$ cat src/rtl/viterbi_ctrl_pkg.sv
// Shared types and constants for the Viterbi link controller.
// Holds the FSM state encoding, code constraint length and counter widths.
package viterbi_ctrl_pkg;

    localparam int unsigned K        = 3;
    localparam int unsigned TAIL_LEN = K - 1;
    localparam int unsigned CNT_W    = 8;
    // Wide enough for FRAME_LEN + TAIL_LEN - 1 at FRAME_LEN = 256, and for N up to 7.
    localparam int unsigned T_W      = 9;

    localparam logic [CNT_W-1:0] CNT_MAX = '1;

    typedef enum logic [2:0] {
        StIdle,
        StSend,
        StFlush,
        StDrain,
        StDone
    } state_e;

    function automatic logic [CNT_W-1:0] sat_inc(input logic [CNT_W-1:0] v);
        return (v == CNT_MAX) ? v : v + 1'b1;
    endfunction

endpackage

$ cat src/rtl/viterbi_err_sched.sv
// Transmit-cycle counter and periodic error-injection scheduler.
// A slot fires on every transmit cycle whose low N counter bits are all ones.
module viterbi_err_sched
    import viterbi_ctrl_pkg::*;
#(
    parameter int unsigned N = 4
) (
    input  logic             clk,
    input  logic             rst,
    input  logic             clr_i,
    input  logic             tx_now_i,
    input  logic             tx_next_i,
    input  logic             err_en_i,
    input  logic [1:0]       err_mask_i,
    output logic [T_W-1:0]   t_o,
    output logic [1:0]       err_inj_o,
    output logic [CNT_W-1:0] inj_ct_o
);

    logic [T_W-1:0]   t_q, t_d;
    logic             err_en_q;
    logic [1:0]       mask_q;
    logic             slot_q, slot_d;
    logic [1:0]       inj_q;
    logic [CNT_W-1:0] inj_ct_q, inj_ct_d;

    always_comb begin
        t_d = t_q;
        if (clr_i) begin
            t_d = '0;
        end else if (tx_now_i) begin
            t_d = t_q + 1'b1;
        end
        // t_d is 0 on the accept edge, so stale err_en/mask never reach a slot.
        slot_d = tx_next_i && err_en_q && (&t_d[N-1:0]);

        inj_ct_d = inj_ct_q;
        if (clr_i) begin
            inj_ct_d = '0;
        end else if (slot_q) begin
            inj_ct_d = sat_inc(inj_ct_q);
        end
    end

    always_ff @(posedge clk) begin
        if (rst) begin
            t_q      <= '0;
            err_en_q <= 1'b0;
            mask_q   <= '0;
            slot_q   <= 1'b0;
            inj_q    <= '0;
            inj_ct_q <= '0;
        end else begin
            t_q      <= t_d;
            slot_q   <= slot_d;
            inj_q    <= slot_d ? mask_q : 2'b00;
            inj_ct_q <= inj_ct_d;
            if (clr_i) begin
                err_en_q <= err_en_i;
                mask_q   <= err_mask_i;
            end
        end
    end

    assign t_o       = t_q;
    assign err_inj_o = inj_q;
    assign inj_ct_o  = inj_ct_q;

endmodule

$ cat src/rtl/viterbi_link_ctrl.sv
// Frame sequencer around a convolutional encoder / Viterbi decoder link.
// Streams a payload plus tail, injects scheduled channel errors and counts decoded-bit errors.
module viterbi_link_ctrl
    import viterbi_ctrl_pkg::*;
#(
    parameter int unsigned FRAME_LEN = 64,
    parameter int unsigned DEC_LAT   = 8,
    parameter int unsigned N         = 4
) (
    input  logic                 clk,
    input  logic                 rst,
    input  logic                 start_i,
    input  logic [FRAME_LEN-1:0] payload_i,
    input  logic                 err_en_i,
    input  logic [1:0]           err_mask_i,
    output logic                 enc_enable_o,
    output logic                 enc_data_o,
    output logic [1:0]           err_inj_o,
    input  logic                 dec_data_i,
    output logic                 busy_o,
    output logic                 done_o,
    output logic [CNT_W-1:0]     bit_err_ct_o,
    output logic [CNT_W-1:0]     inj_ct_o
);

    localparam logic [T_W-1:0] LastSend  = T_W'(FRAME_LEN - 1);
    localparam logic [T_W-1:0] LastFlush = T_W'(FRAME_LEN + TAIL_LEN - 1);

    state_e               state_q, state_d;
    logic [FRAME_LEN-1:0] sh_q, sh_d;
    logic [T_W-1:0]       t;
    logic                 accept, tx_now;
    logic                 enc_en_q, enc_en_d;
    logic                 enc_data_q, enc_data_d;
    logic                 busy_q, busy_d;
    logic                 done_q, done_d;
    logic [DEC_LAT-1:0]   vld_q, vld_d, exp_q, exp_d, lst_q, lst_d;
    logic                 cap_valid, cap_last, cap_err;
    logic                 last_seen_q, last_seen_d;
    logic [CNT_W-1:0]     bit_err_q, bit_err_d;

    assign accept    = (state_q == StIdle) && start_i;
    assign tx_now    = (state_q == StSend) || (state_q == StFlush);
    assign cap_valid = vld_q[DEC_LAT-1];
    assign cap_last  = cap_valid && lst_q[DEC_LAT-1];
    assign cap_err   = cap_valid && (dec_data_i != exp_q[DEC_LAT-1]);

    always_comb begin
        state_d = state_q;
        unique case (state_q)
            StIdle:  if (start_i) state_d = StSend;
            StSend:  if (t == LastSend) state_d = StFlush;
            StFlush: if (t == LastFlush) state_d = StDrain;
            // last_seen_q covers DEC_LAT short enough for the last capture to land in FLUSH.
            StDrain: if (cap_last || last_seen_q) state_d = StDone;
            StDone:  state_d = StIdle;
            default: state_d = StIdle;
        endcase
    end

    // Outputs are registered from the next state so they line up with state_q.
    always_comb begin
        sh_d = sh_q;
        if (accept) begin
            sh_d = payload_i;
        end else if (state_q == StSend) begin
            sh_d = sh_q >> 1;
        end

        enc_en_d   = (state_d == StSend) || (state_d == StFlush);
        enc_data_d = 1'b0;
        if (state_d == StSend) begin
            enc_data_d = accept ? payload_i[0] : sh_q[1];
        end
        busy_d = (state_d != StIdle);
        done_d = (state_d == StDone);

        // Delay line tagging each sent bit with its reference value and last-bit flag.
        vld_d    = '0;
        exp_d    = '0;
        lst_d    = '0;
        vld_d[0] = (state_q == StSend);
        exp_d[0] = enc_data_q;
        lst_d[0] = (state_q == StSend) && (t == LastSend);
        for (int i = 1; i < int'(DEC_LAT); i++) begin
            vld_d[i] = vld_q[i-1];
            exp_d[i] = exp_q[i-1];
            lst_d[i] = lst_q[i-1];
        end

        last_seen_d = last_seen_q;
        bit_err_d   = bit_err_q;
        if (accept) begin
            last_seen_d = 1'b0;
            bit_err_d   = '0;
        end else begin
            if (cap_last) last_seen_d = 1'b1;
            if (cap_err)  bit_err_d = sat_inc(bit_err_q);
        end
    end

    always_ff @(posedge clk) begin
        if (rst) begin
            state_q     <= StIdle;
            sh_q        <= '0;
            enc_en_q    <= 1'b0;
            enc_data_q  <= 1'b0;
            busy_q      <= 1'b0;
            done_q      <= 1'b0;
            vld_q       <= '0;
            exp_q       <= '0;
            lst_q       <= '0;
            last_seen_q <= 1'b0;
            bit_err_q   <= '0;
        end else begin
            state_q     <= state_d;
            sh_q        <= sh_d;
            enc_en_q    <= enc_en_d;
            enc_data_q  <= enc_data_d;
            busy_q      <= busy_d;
            done_q      <= done_d;
            vld_q       <= vld_d;
            exp_q       <= exp_d;
            lst_q       <= lst_d;
            last_seen_q <= last_seen_d;
            bit_err_q   <= bit_err_d;
        end
    end

    viterbi_err_sched #(
        .N (N)
    ) u_err_sched (
        .clk        (clk),
        .rst        (rst),
        .clr_i      (accept),
        .tx_now_i   (tx_now),
        .tx_next_i  (enc_en_d),
        .err_en_i   (err_en_i),
        .err_mask_i (err_mask_i),
        .t_o        (t),
        .err_inj_o  (err_inj_o),
        .inj_ct_o   (inj_ct_o)
    );

    assign enc_enable_o = enc_en_q;
    assign enc_data_o   = enc_data_q;
    assign busy_o       = busy_q;
    assign done_o       = done_q;
    assign bit_err_ct_o = bit_err_q;

endmodule

$ cat config.mk
export PLATFORM = asap7
export DESIGN_NAME = viterbi_link_ctrl
export DESIGN_NICKNAME = d
export VERILOG_FILES = /design/src/rtl/viterbi_ctrl_pkg.sv /design/src/rtl/viterbi_err_sched.sv /design/src/rtl/viterbi_link_ctrl.sv
export SDC_FILE = /design/constraint.sdc
export NUM_CORES = 1
export LEC_CHECK = 0
export ABC_AREA = 1
export ABC_CLOCK_PERIOD_IN_PS = 600
export BUFFER_PORTS_ARGS = -buffer_cell BUFx4_ASAP7_75t_R
export CAP_MARGIN = 20
export CELL_PAD_IN_SITES_DETAIL_PLACEMENT = 0
export CELL_PAD_IN_SITES_GLOBAL_PLACEMENT = 2
export CORE_MARGIN = 1.2
export CORE_UTILIZATION = 41
export CORNER = WC
export CTS_CLUSTER_SIZE = 20
export DETAILED_ROUTE_END_ITERATION = 16
export PLACE_DENSITY_LB_ADDON = 0.2
export RECOVER_POWER = 100
export SLEW_MARGIN = 20
export SYNTH_ARGS = -nofsm -noshare
export SYNTH_HDL_FRONTEND = slang
export SYNTH_SLANG_ARGS = --single-unit
$ cat constraint.sdc
# times in ps, capacitances in fF
create_clock -name clk -period 600 [get_ports clk]
set_input_delay 60 -clock clk [delete_from_list [all_inputs] [get_ports clk]]
set_output_delay 60 -clock clk [all_outputs]
set_load 0.5 [all_outputs]
-- Word-level counts from Yosys, hierarchy flattened
Index checks and enable logic that the tools add are counted.
- register bits: 127
- bits of input ports: 71
- output and inout port bits: 22
- logic and storage cells: 64
- add/sub/neg operators: 3
- equal/unequal tests: 11
- multiplexer cells: 10
- bitwise logic cells: 4
- reduce and logical (&&, ||, !) cells: 18
- operator list (kind ; count):
    $mux 64 ; 2
    $add 8x1->8 const B ; 2
    $eq 8x8->1 const B ; 2
    $mux 3 ; 4
    $pmux 3 s4 ; 1
    $add 9x1->9 const B ; 1
    $eq 3x2->1 const B ; 3
    $eq 9x6->1 const B ; 1
    $eq 9x7->1 const B ; 1
    $mux 4 ; 2
    $eq 3x1->1 const B ; 2
    $logic_and 1x1->1 ; 6
    $reduce_or 2->1 ; 3
    $not 1->1 ; 4
    $reduce_and 2->1 ; 2
    $reduce_and 4->1 ; 1
    $eq 3x3->1 const B ; 1
    $logic_not 3->1 ; 1
    $logic_or 1x1->1 ; 3
    $reduce_bool 3->1 ; 1
    $reduce_bool 2->1 ; 1
    $mux 1 ; 1
    $ne 1x1->1 ; 1

-- Logic depth before layout (Yosys ltp)
Gate-level depths: netlist of the first run.
- depth after elaboration: 10
- depth in mapped cells: 9

-- By module
From an unflattened synthesis of the first run, not the netlist that was laid out.
- cells, all modules: 650
- area, all modules: 84.579 um^2
- by module, submodules not included (module ; instances ; cells an instance ; area an instance (um^2) ; sequential area each (um^2)):
    viterbi_link_ctrl ; 1 ; 510 ; 67.024 ; 29.743
    viterbi_err_sched ; 1 ; 140 ; 17.554 ; 6.707

-- Worst setup path before layout of the first run
No wires, ideal clock.
- kind: reg2reg
- from: register state_q[1]
- to: register u_err_sched.t_q[7] (netlist: u_err_sched.t_o[7])
- arrival: 395.6 ps
- setup slack: 175.3 ps
- stages on the path, launching flop included: 10
- buffers on the path: 0
- period minus slack after synthesis: 424.7 ps
- cell sequence: DFFHQNx1 > INVx3 > NAND3x1 > NAND2x2 > NAND2x2 > NOR2x2 > NAND2x1 > INVx2 > AO21x1 > NOR2x2
- longest elaborated chain between the ends: 3
- ends and longest elaborated chain (item ; line ; RTL):
    from (decl) ; viterbi_link_ctrl.sv:29 ; state_e state_q, state_d;
    from (signal assigned) ; viterbi_link_ctrl.sv:104 ; state_q <= StIdle;
    from (signal assigned) ; viterbi_link_ctrl.sv:116 ; state_q <= state_d;
    $logic_not 3->1 ; viterbi_link_ctrl.sv:42 ; assign accept = (state_q == StIdle) && start_i;
    $logic_and 1x1->1 ; viterbi_link_ctrl.sv:42 ;
    $reduce_or 2->1 (no line) ; -- ;
    to (signal assigned) ; viterbi_err_sched.sv:54 ; t_q <= t_d;
    to (decl) ; viterbi_err_sched.sv:20 ; logic [T_W-1:0] t_q, t_d;
Parallel ways exist; a longest one is shown, timed or not.
A chain may end at the register's enable or synchronous reset.

-- Worst setup path after layout of the first run
- from: register state_q[2]
- to: register sh_q[28]
- longest elaborated chain between the ends: 3
- ends and longest elaborated chain (item ; line ; RTL):
    $logic_not 3->1 ; viterbi_link_ctrl.sv:42 ;
    $logic_and 1x1->1 ; viterbi_link_ctrl.sv:42 ;
    $mux 64 / $reduce_bool 2->1 (equally long branches) ; -- ;
    to (signal assigned) ; viterbi_link_ctrl.sv:105 ; sh_q <= '0;
    to (signal assigned) ; viterbi_link_ctrl.sv:117 ; sh_q <= sh_d;
    to (decl) ; viterbi_link_ctrl.sv:30 ; logic [FRAME_LEN-1:0] sh_q, sh_d;
Parallel ways exist; a longest one is shown, timed or not.

==> results.toml, run 1 <==
[run_status]
status = "completed"

[cts]
cts.sinks = 125
clk_pin_slew_ps = 23
clockBufferDepth = 2
h-tree-depth = 4
cts_setup_buffers = 0
cts-resized-gates = 0
cts_made_buffers = 17
cts-root-buf = "BUFx4"
clkLatencyLatePin_ps = 124
cts_tree = "built"

[critical_path]
slowest_stage = "DFFHQNx1"
cp_max_fo = 33
path_depth = 6
crit_family = "simple AND/OR/NAND/NOR gates"
ff2ff_setup_slack_ps = 71
cp.required_ps = 700
worstReg2RegEnd = "sh_q[28]"
end_kind = "flop"
crit_buf_inv = 1
r2r_cells = 6
rr_startpoint = "state_q[2]"
critPathLaunch = "state_q[2]"
crit_chain = "AND2x4 > NAND3x1 > AND2x2 > BUFx6f > AO22x1 > AO22x2"
worstSetupStartpointType = "flop"
critPathMaxStageDelay_ps = 115
critPathKind = "reg -> reg"
crit_arrival_ps = 629
crit_end = "sh_q[28]"

[sta]
finalHoldViolCount = 0
fin_crit_ps = 528.7
setup_tns_ps = 0
fmax_ghz = 1.892
rsz0062_at_grt = "false"
min_period_over_period_pct = 88.11
drv_slew = 0
finalSetupViolCount = 0
max-slew-margin-rel_pct = 0.8943
worst_slew_pin_slew_ps = 317.1
finClkSkew_ps = 8.420

[routing]
antenna_left = 0
via_count = 5159
first_pass_iters = 3
wl_per_cell_um = 1.790
wirelength_mm = 1.491
drc = 0
drt_iter0_drc = 87
via_per_inst = 6.193

[die]
start_util_pct = 41.80
fp.dieArea_um2 = 277.5
core-area_um2 = 199.4
die_h_um = 16.66
num_rows = 52
dieWidth_um = 16.66
io_pins = 93

[yosys]
yosys_warnings = 1
netlist_instances = 629
syn-num-nets = 700
ys.flop_type = "DFFHQNx1"
netlist_area_um2 = 83.34
syn_avg_cell_area_um2 = 0.1325
yosysUniqueCellTypes = 35
synth-seq-area-share_pct = 43.74
ys_ff_latch = 125
async_flop_share_pct = 0

[pwr]
leakage_nw = 1234
peakVddDrop_uv = 1720
power_density_mw_per_mm2 = 5051

[final_layout]
fin_nets = 787
final_common_cell = "DFFHQNx1"
syn_to_final_growth_pct = 19.68
layout_common_cells = "DFFHQNx1 (125), INVx1 (108), NOR2x1 (102), BUFx4 (92), AO22x1 (63)"
drive_above_1_share_pct = 33.47
fin_area_um2 = 99.74
insertedDiodeCount = 0

[global_routing]
grt_max_degree = 47
grtUsageTotal_pct = 6.759
grt_overflow = 0
grt_pass1_vias = 5181
grt_first_pass_wirelength_mm = 2.454

[placed_design]
place.gp.congestion = 0.5147
placed_area_um2 = 92.92
portBuffers = 92
hpwlAfterDp_mm = 1.044

[run]
maxCapViolations = 0

[hold_path]
min_from = "payload_i[63]"
hold_class = "in -> reg"
metal layers:
layer | global-route usage [%] | up-vias | wire [um]
M1 | - | 2213 | -
M2 | 16.51 | 2683 | 675
M3 | 11.94 | 207 | 642
M4 | 2.654 | 56 | 114
M5 | 2.159 | 0 | 58
M6 | 0 | 0 | 0
M7 | 0 | - | 0
synth_stat cells, types with 3 or more instances:
| master | count | share of area [%] |
|---|---|---|
| NAND2x1 | 12 | 1.3 |
| NOR2x2 | 3 | 0.52 |
| INVx1 | 105 | 5.5 |
| NOR2x1 | 102 | 11 |
| AO21x1 | 11 | 1.2 |
| AOI211x1 | 3 | 0.63 |
| OAI21x1 | 9 | 1.3 |
| DFFHQNx1 | 125 | 44 |
| NAND3x1 | 4 | 0.77 |
| AO22x1 | 63 | 9.9 |
| NOR3x1 | 5 | 0.96 |
| XOR2x2 | 3 | 0.58 |
| BUFx12f | 3 | 0.94 |
| NAND2x2 | 4 | 0.70 |
| INVx2 | 4 | 0.28 |
| BUFx2 | 32 | 2.8 |
| OA21x2 | 60 | 7.3 |
| AND2x2 | 17 | 1.8 |
| AOI21x1 | 17 | 2.4 |
| AND3x1 | 14 | 1.5 |
| AO22x2 | 9 | 1.6 |
| OA211x2 | 3 | 0.42 |
| AND4x1 | 3 | 0.37 |
flip-flops by register name, indices dropped and copies added (netlist names), 3 cells and up:
| signal | flops |
|---|---|
| sh_q | 63 |
| u_err_sched.t_o | 9 |
| bit_err_ct_o | 8 |
| exp_q | 8 |
| lst_q | 8 |
| u_err_sched.inj_ct_o | 8 |
| vld_q | 8 |
| state_q | 3 |
repair_timing:
| action | in CTS | in global routing |
|---|---|---|
| hold endpoints to repair | 19 | 0 |
| hold buffers | 8 | 0 |
| endpoints found under the setup margin | 0 | 0 |
where the power goes:
part	switching [mW]	leakage [nW]	internal, mW
Combinational	0.0288	788	0.0302
Sequential	0.00652	328	0.208
Clock	0.0939	117	0.135
Total	0.129	1230	0.373
metrics by stage:
stage | util, % | worst slack [ps] | cells | total power, mW | hold WS [ps]
floorplan | - | 175.3 | 629 | 0.2695 | 59.00
global placement | 46.45 | 107.8 | 791 | 0.2811 | 71.72
detailed placement | 46.60 | 102.9 | 793 | 0.2815 | 72.42
CTS | 50.33 | 101.1 | 833 | 0.5081 | 3.878
global route | 50.02 | 47.16 | 833 | 0.5186 | 0.4873
finish | 50.02 | 71.33 | 833 | 0.5038 | 7.541
cell families (layout without fill, tap and decap cells):
kind of cell	Yosys count	count (layout)	share of synthesized area [%]
compound gates	177	177	25.00
xor+xnor	3	3	0.5773
buf+inv	151	251	10.43
flops	125	125	43.74
simple gates	173	173	20.26
how the worst min path moves through the flow:
stage | endpoint | slack (ps) | depth (start not counted)
3_5_place_dp | lst_q[7] | 72 | 1
4_1_cts | last_seen_q | 4 | 3
2_1_floorplan | vld_q[0] | 59 | 1
6_report | sh_q[63] | 8 | 3
3_3_place_gp | exp_q[7] | 72 | 1
5_1_grt | sh_q[63] | 0.5 | 3
worst min-delay path: stages:
cell	delay, ps
BUFx2	23
BUFx4	38
AO32x1	30
final cells by class:
cell class	count	area, um^2
clock buffer	20	4.447
clock inverter	12	2.406
fill	978	99.65
inverter	111	4.943
multi-input combinational	353	37.70
sequential	125	36.45
tap	104	3.033
timing repair buffer	108	10.76
No activity file was read; power rests on OpenSTA's default activity.
==> run 2: changes to the inputs <==
--- a/config.mk
+++ b/config.mk
@@ -18,6 +18,7 @@
 export DETAILED_ROUTE_END_ITERATION = 16
 export PLACE_DENSITY_LB_ADDON = 0.2
 export RECOVER_POWER = 100
+export REMOVE_ABC_BUFFERS = 1
 export SLEW_MARGIN = 20
 export SYNTH_ARGS = -nofsm -noshare
 export SYNTH_HDL_FRONTEND = slang
==> results.toml, run 2 (synthesized netlist as in run 1, its figures left out) <==
[critical_path]
cp_max_fo = 52
critPathMaxStageDelay_ps = 121
crit_arrival_ps = 620
crit_chain = "AND2x4 > NAND3x1 > INVx4 > AO21x1 > NOR2x1 > NAND3x1 > NOR3x1"
critPathMostFrequentCell = "NAND3x1"
critPathKind = "reg -> reg"
worstSetupStartpointType = "flop"
slowest_stage = "DFFHQNx1"
cp.required_ps = 695
end_kind = "flop"

[sta]
max-slew-margin-rel_pct = 27.78
min_period_over_period_pct = 87.44
fmax_ghz = 1.906
finalHoldViolCount = 0
finClkSkew_ps = 7.658
drv_slew = 0
finalWorstSetupSlack_ps = 75.38
setup_tns_ps = 0
fin_crit_ps = 524.6
rsz0062_at_grt = "false"
finalSetupViolCount = 0
worst_slew_pin_slew_ps = 231.1

[final_layout]
largest_register_ffs = 63
finalCoreUtilization_pct = 49.52
drive_above_1_share_pct = 33.38
syn_to_final_growth_pct = 18.49
regMostFlops = "sh_q"
layout_common_cells = "DFFHQNx1 (125), INVx1 (108), NOR2x1 (103), BUFx4 (92), AO22x1 (63)"
final_common_cell = "DFFHQNx1"
fin_nets = 786
insertedDiodeCount = 0

[global_routing]
grt_max_degree = 62
grt_overflow = 0
grtUsageTotal_pct = 6.810
grt_pass1_vias = 5264
grt_first_pass_wirelength_mm = 2.458

[cts]
clk_pin_slew_ps = 23
cts_setup_buffers = 0
h-tree-depth = 4
cts.sinks = 125
cts-resized-gates = 0
clkLatencyLatePin_ps = 123
ctsHoldBuffers = 7
cts_tree = "built"
clockBufferDepth = 2
cts_made_buffers = 17
cts-root-buf = "BUFx4"

[die]
num_rows = 52
core-area_um2 = 199.4
start_util_pct = 41.80
dieWidth_um = 16.66
fp.dieArea_um2 = 277.5
io_pins = 93
die_h_um = 16.66

[pwr]
peakVddDrop_uv = 1543
leakage_nw = 1232
clkPwrFrac_pct = 46.1
intPower_mw = 0.3837
power.switching_mw = 0.1246
power_density_mw_per_mm2 = 5160
p_comb_share_pct = 11.6
power_frac_seq_pct = 42.2
swShare_pct = 24.45

[routing]
first_pass_iters = 3
antenna_left = 0
via_per_inst = 6.280
wirelength_mm = 1.486
via_count = 5225
drc = 0
wl_per_cell_um = 1.786
drt_iter0_drc = 155

[hold_path]
hold_class = "in -> reg"

[placed_design]
portBuffers = 92
hpwlAfterDp_mm = 1.017
place.gp.congestion = 0.5233
pre_cts_ws_ps = 115.7

[run]
maxCapViolations = 0

[run_status]
status = "completed"
-- run 2: cell count changes in the layout (fill, tap and decap cells not counted), moves of 2 or more --
cell and delta:
CKINVDCx6p67 -2, BUFx6f -3, CKINVDCx5p33 -3, BUFx5 +2, INVx3 +2
-- run 2: final cells by class --
type,count,area (um^2)
Clock buffer,21,4.884
Clock inverter,11,1.108
Fill cell,1034,100.6
Inverter,111,4.943
Multi-Input combinational cell,353,37.78
Sequential cell,125,36.45
Tap cell,104,3.033
Timing Repair Buffer,107,10.56
-- run 2: worst paths after layout --
kind	endpoint	from	cells after the start	slack (ps)
worst min-delay path	sh_q[16]	payload_i[16]	4	10
worst max register to register	u_err_sched.err_inj_o[0]	state_q[2]	7	75
worst max-delay path	u_err_sched.err_inj_o[0]	state_q[2]	7	75
worst min register to register	vld_q[1]	vld_q[0]	1	65
-- run 2: critical path: cells and delay by family (launching register included) --
| kind | cells | cell delay (ps) |
|---|---|---|
| compound gates | 1 | 56 |
| buf+inv | 1 | 92 |
| flops | 1 | 121 |
| simple gates | 5 | 213 |
-- run 2: power by group through the flow --
stage	Clock (mW)	Combinational, mW	Sequential [mW]
after global placement	0	0.0593	0.221
after CTS	0.238	0.0605	0.215
after floorplan	0	0.0420	0.221
after detailed placement	0	0.0598	0.221
final	0.235	0.0593	0.215
after global routing	0.245	0.0634	0.216
-- run 2: routing by layer --
layer  part of all wire [%]  GRT usage, %  vias up  wire length [um]
M1                        -             -     2210                 -
M2                       42         14.76     2772               627
M3                       46         12.95      179               689
M4                      6.9         3.017       64               103
M5                      4.4         2.680        0                65
M6                        0             0        0                 0
M7                        0             0        -                 0
-- run 2: per-stage QoR --
stage	cells	total power [mW]	instance area (um^2)	hold WS (ps)
3_5_place_dp	792	0.2812	92.70	72.39
2_1_floorplan	589	0.2627	79.64	51.32
4_1_cts	831	0.5140	99.20	2.712
5_1_grt	832	0.5242	98.75	1.529
3_3_place_gp	792	0.2807	92.70	71.98
6_report	832	0.5096	98.75	10.12
==> run 3: changes to the inputs <==
--- a/config.mk
+++ b/config.mk
@@ -7,7 +7,7 @@
 export LEC_CHECK = 0
 export ABC_AREA = 1
 export ABC_CLOCK_PERIOD_IN_PS = 600
-export BUFFER_PORTS_ARGS = -buffer_cell BUFx4_ASAP7_75t_R
+export BUFFER_PORTS_ARGS = -buffer_cell BUFx2_ASAP7_75t_R
 export CAP_MARGIN = 20
 export CELL_PAD_IN_SITES_DETAIL_PLACEMENT = 0
 export CELL_PAD_IN_SITES_GLOBAL_PLACEMENT = 2
==> results.toml, run 3 (synthesized netlist as in run 1, its figures left out) <==
[die]
fp.dieArea_um2 = 277.5
io_pins = 93
die_h_um = 16.66
num_rows = 52
dieWidth_um = 16.66
core-area_um2 = 199.4
start_util_pct = 41.80

[final_layout]
layout_common_cells = "BUFx2 (149), DFFHQNx1 (125), INVx1 (108), NOR2x1 (102), AO22x1 (63)"
finalNonFillerCells = 874
regMostFlops = "sh_q"
n_fill_cell = 1048
drive_above_1_share_pct = 37.01
largest_register_ffs = 63
finalCoreUtilization_pct = 49.42
fin_nets = 828
final_common_cell = "BUFx2"
syn_to_final_growth_pct = 18.25
insertedDiodeCount = 0

[global_routing]
grtUsageTotal_pct = 6.443
grt_first_pass_wirelength_mm = 2.349
grt_max_degree = 62
grt_overflow = 0
grt_pass1_vias = 5185

[cts]
cts-root-buf = "BUFx4"
clk_pin_slew_ps = 24
cts_tree = "built"
clockBufferDepth = 2
cts.sinks = 125
h-tree-depth = 4
cts_setup_buffers = 0
cts_made_buffers = 17
clkLatencyLatePin_ps = 122

[pwr]
power_density_mw_per_mm2 = 4998
swShare_pct = 25.44
power.switching_mw = 0.1253
leakage_nw = 1171
p_total_mw = 0.4926
p_comb_share_pct = 11.9
power_frac_seq_pct = 43.7
intPower_mw = 0.3661
clkPwrFrac_pct = 44.4
peakVddDrop_uv = 2080

[placed_design]
portBuffers = 92
place.gp.congestion = 0.5323
dp_cells = 791
hpwlAfterDp_um = 964.7
pre_cts_ws_ps = 108.4

[sta]
finalHoldViolCount = 0
rsz0062_at_grt = "false"
finClkSkew_ps = 8.121
fmax_ghz = 1.882
finalWorstSetupSlack_ps = 68.61
drv_slew = 0
min_period_over_period_pct = 88.56
max-slew-margin-rel_pct = 3.980
hold_slack_ps = 4.443
worst_slew_pin_slew_ps = 307.3
finalSetupViolCount = 0
fin_crit_ps = 531.4

[hold_path]
hold_depth = 3
hold_class = "in -> reg"

[critical_path]
r2r_cells = 6
slowest_stage = "DFFHQNx1"
cp.required_ps = 711
crit_arrival_ps = 642
critPathKind = "reg -> reg"
end_kind = "flop"
crit_chain = "AND2x4 > NAND3x1 > INVx4 > BUFx2 > AO22x1 > AO22x2"
critPathMaxStageDelay_ps = 116
cp_max_fo = 49
worstSetupStartpointType = "flop"

[run]
maxCapViolations = 0

[routing]
wirelength_mm = 1.443
wirelength_m2_um = 646
drt_iter0_drc = 87
wl_m4_um = 96
wl_m3_um = 644
via_per_inst = 5.965
drc = 0
first_pass_iters = 2
antenna_left = 0
wl_per_cell_um = 1.651
via_count = 5213

[run_status]
status = "completed"
==> run 3: per-stage QoR <==
stage	TNS (ps)	area, um^2
after global routing	0	98.55
after detailed placement	0	89.89
after floorplan	-2743	79.64
after global placement	0	89.89
final	0	98.55
after CTS	0	97.03
==> run 3: final cells by class <==
class                      count  area, um^2  share of cell area [%]
multi-input combinational    353       37.70                   38.26
tap                          104       3.033                   3.077
sequential                   125       36.45                   36.99
clock inverter                12       1.225                   1.243
timing repair buffer         149       10.88                   11.04
inverter                     111       4.943                   5.016
clock buffer                  20       4.316                   4.379
==> run 3: worst paths after layout <==
check                           slack [ps]  endpoint     startpoint
worst min-delay path                     4  sh_q[42]  payload_i[42]
worst max register to register          69  sh_q[45]     state_q[2]
worst max-delay path                    69  sh_q[45]     state_q[2]
worst min register to register          65  vld_q[2]       vld_q[1]
==> run 3: what timing repair did <==
action | 4_1_cts | 5_1_grt
endpoints found under the hold margin | 20 | 29
gates resized for setup | 0 | 0
hold buffers | 22 | 29
==> run 3: power groups by stage <==
stage / clock network, mW / logic, mW / registers, mW
after global routing: 0.229 / 0.0626 / 0.216
after CTS: 0.222 / 0.0573 / 0.215
after global placement: 0 / 0.0549 / 0.221
after floorplan: 0 / 0.0420 / 0.221
after detailed placement: 0 / 0.0553 / 0.221
final: 0.219 / 0.0585 / 0.215
==> run 3: critical path, delay by kind of cell (launching register included) <==
kind,cells,cell delay [ps]
simple gates,2,129
compound gates,2,91
flops,1,116
buf+inv,2,178
==> run 3: metal layers <==
layer | vias to the layer above | part of all wire (%) | track usage, %
M7 | - | 0 | 0
M1 | 2295 | - | -
M4 | 56 | 6.7 | 3.115
M3 | 180 | 45 | 11.73
M2 | 2682 | 45 | 14.63
M5 | 0 | 3.9 | 2.246
M6 | 0 | 0 | 0
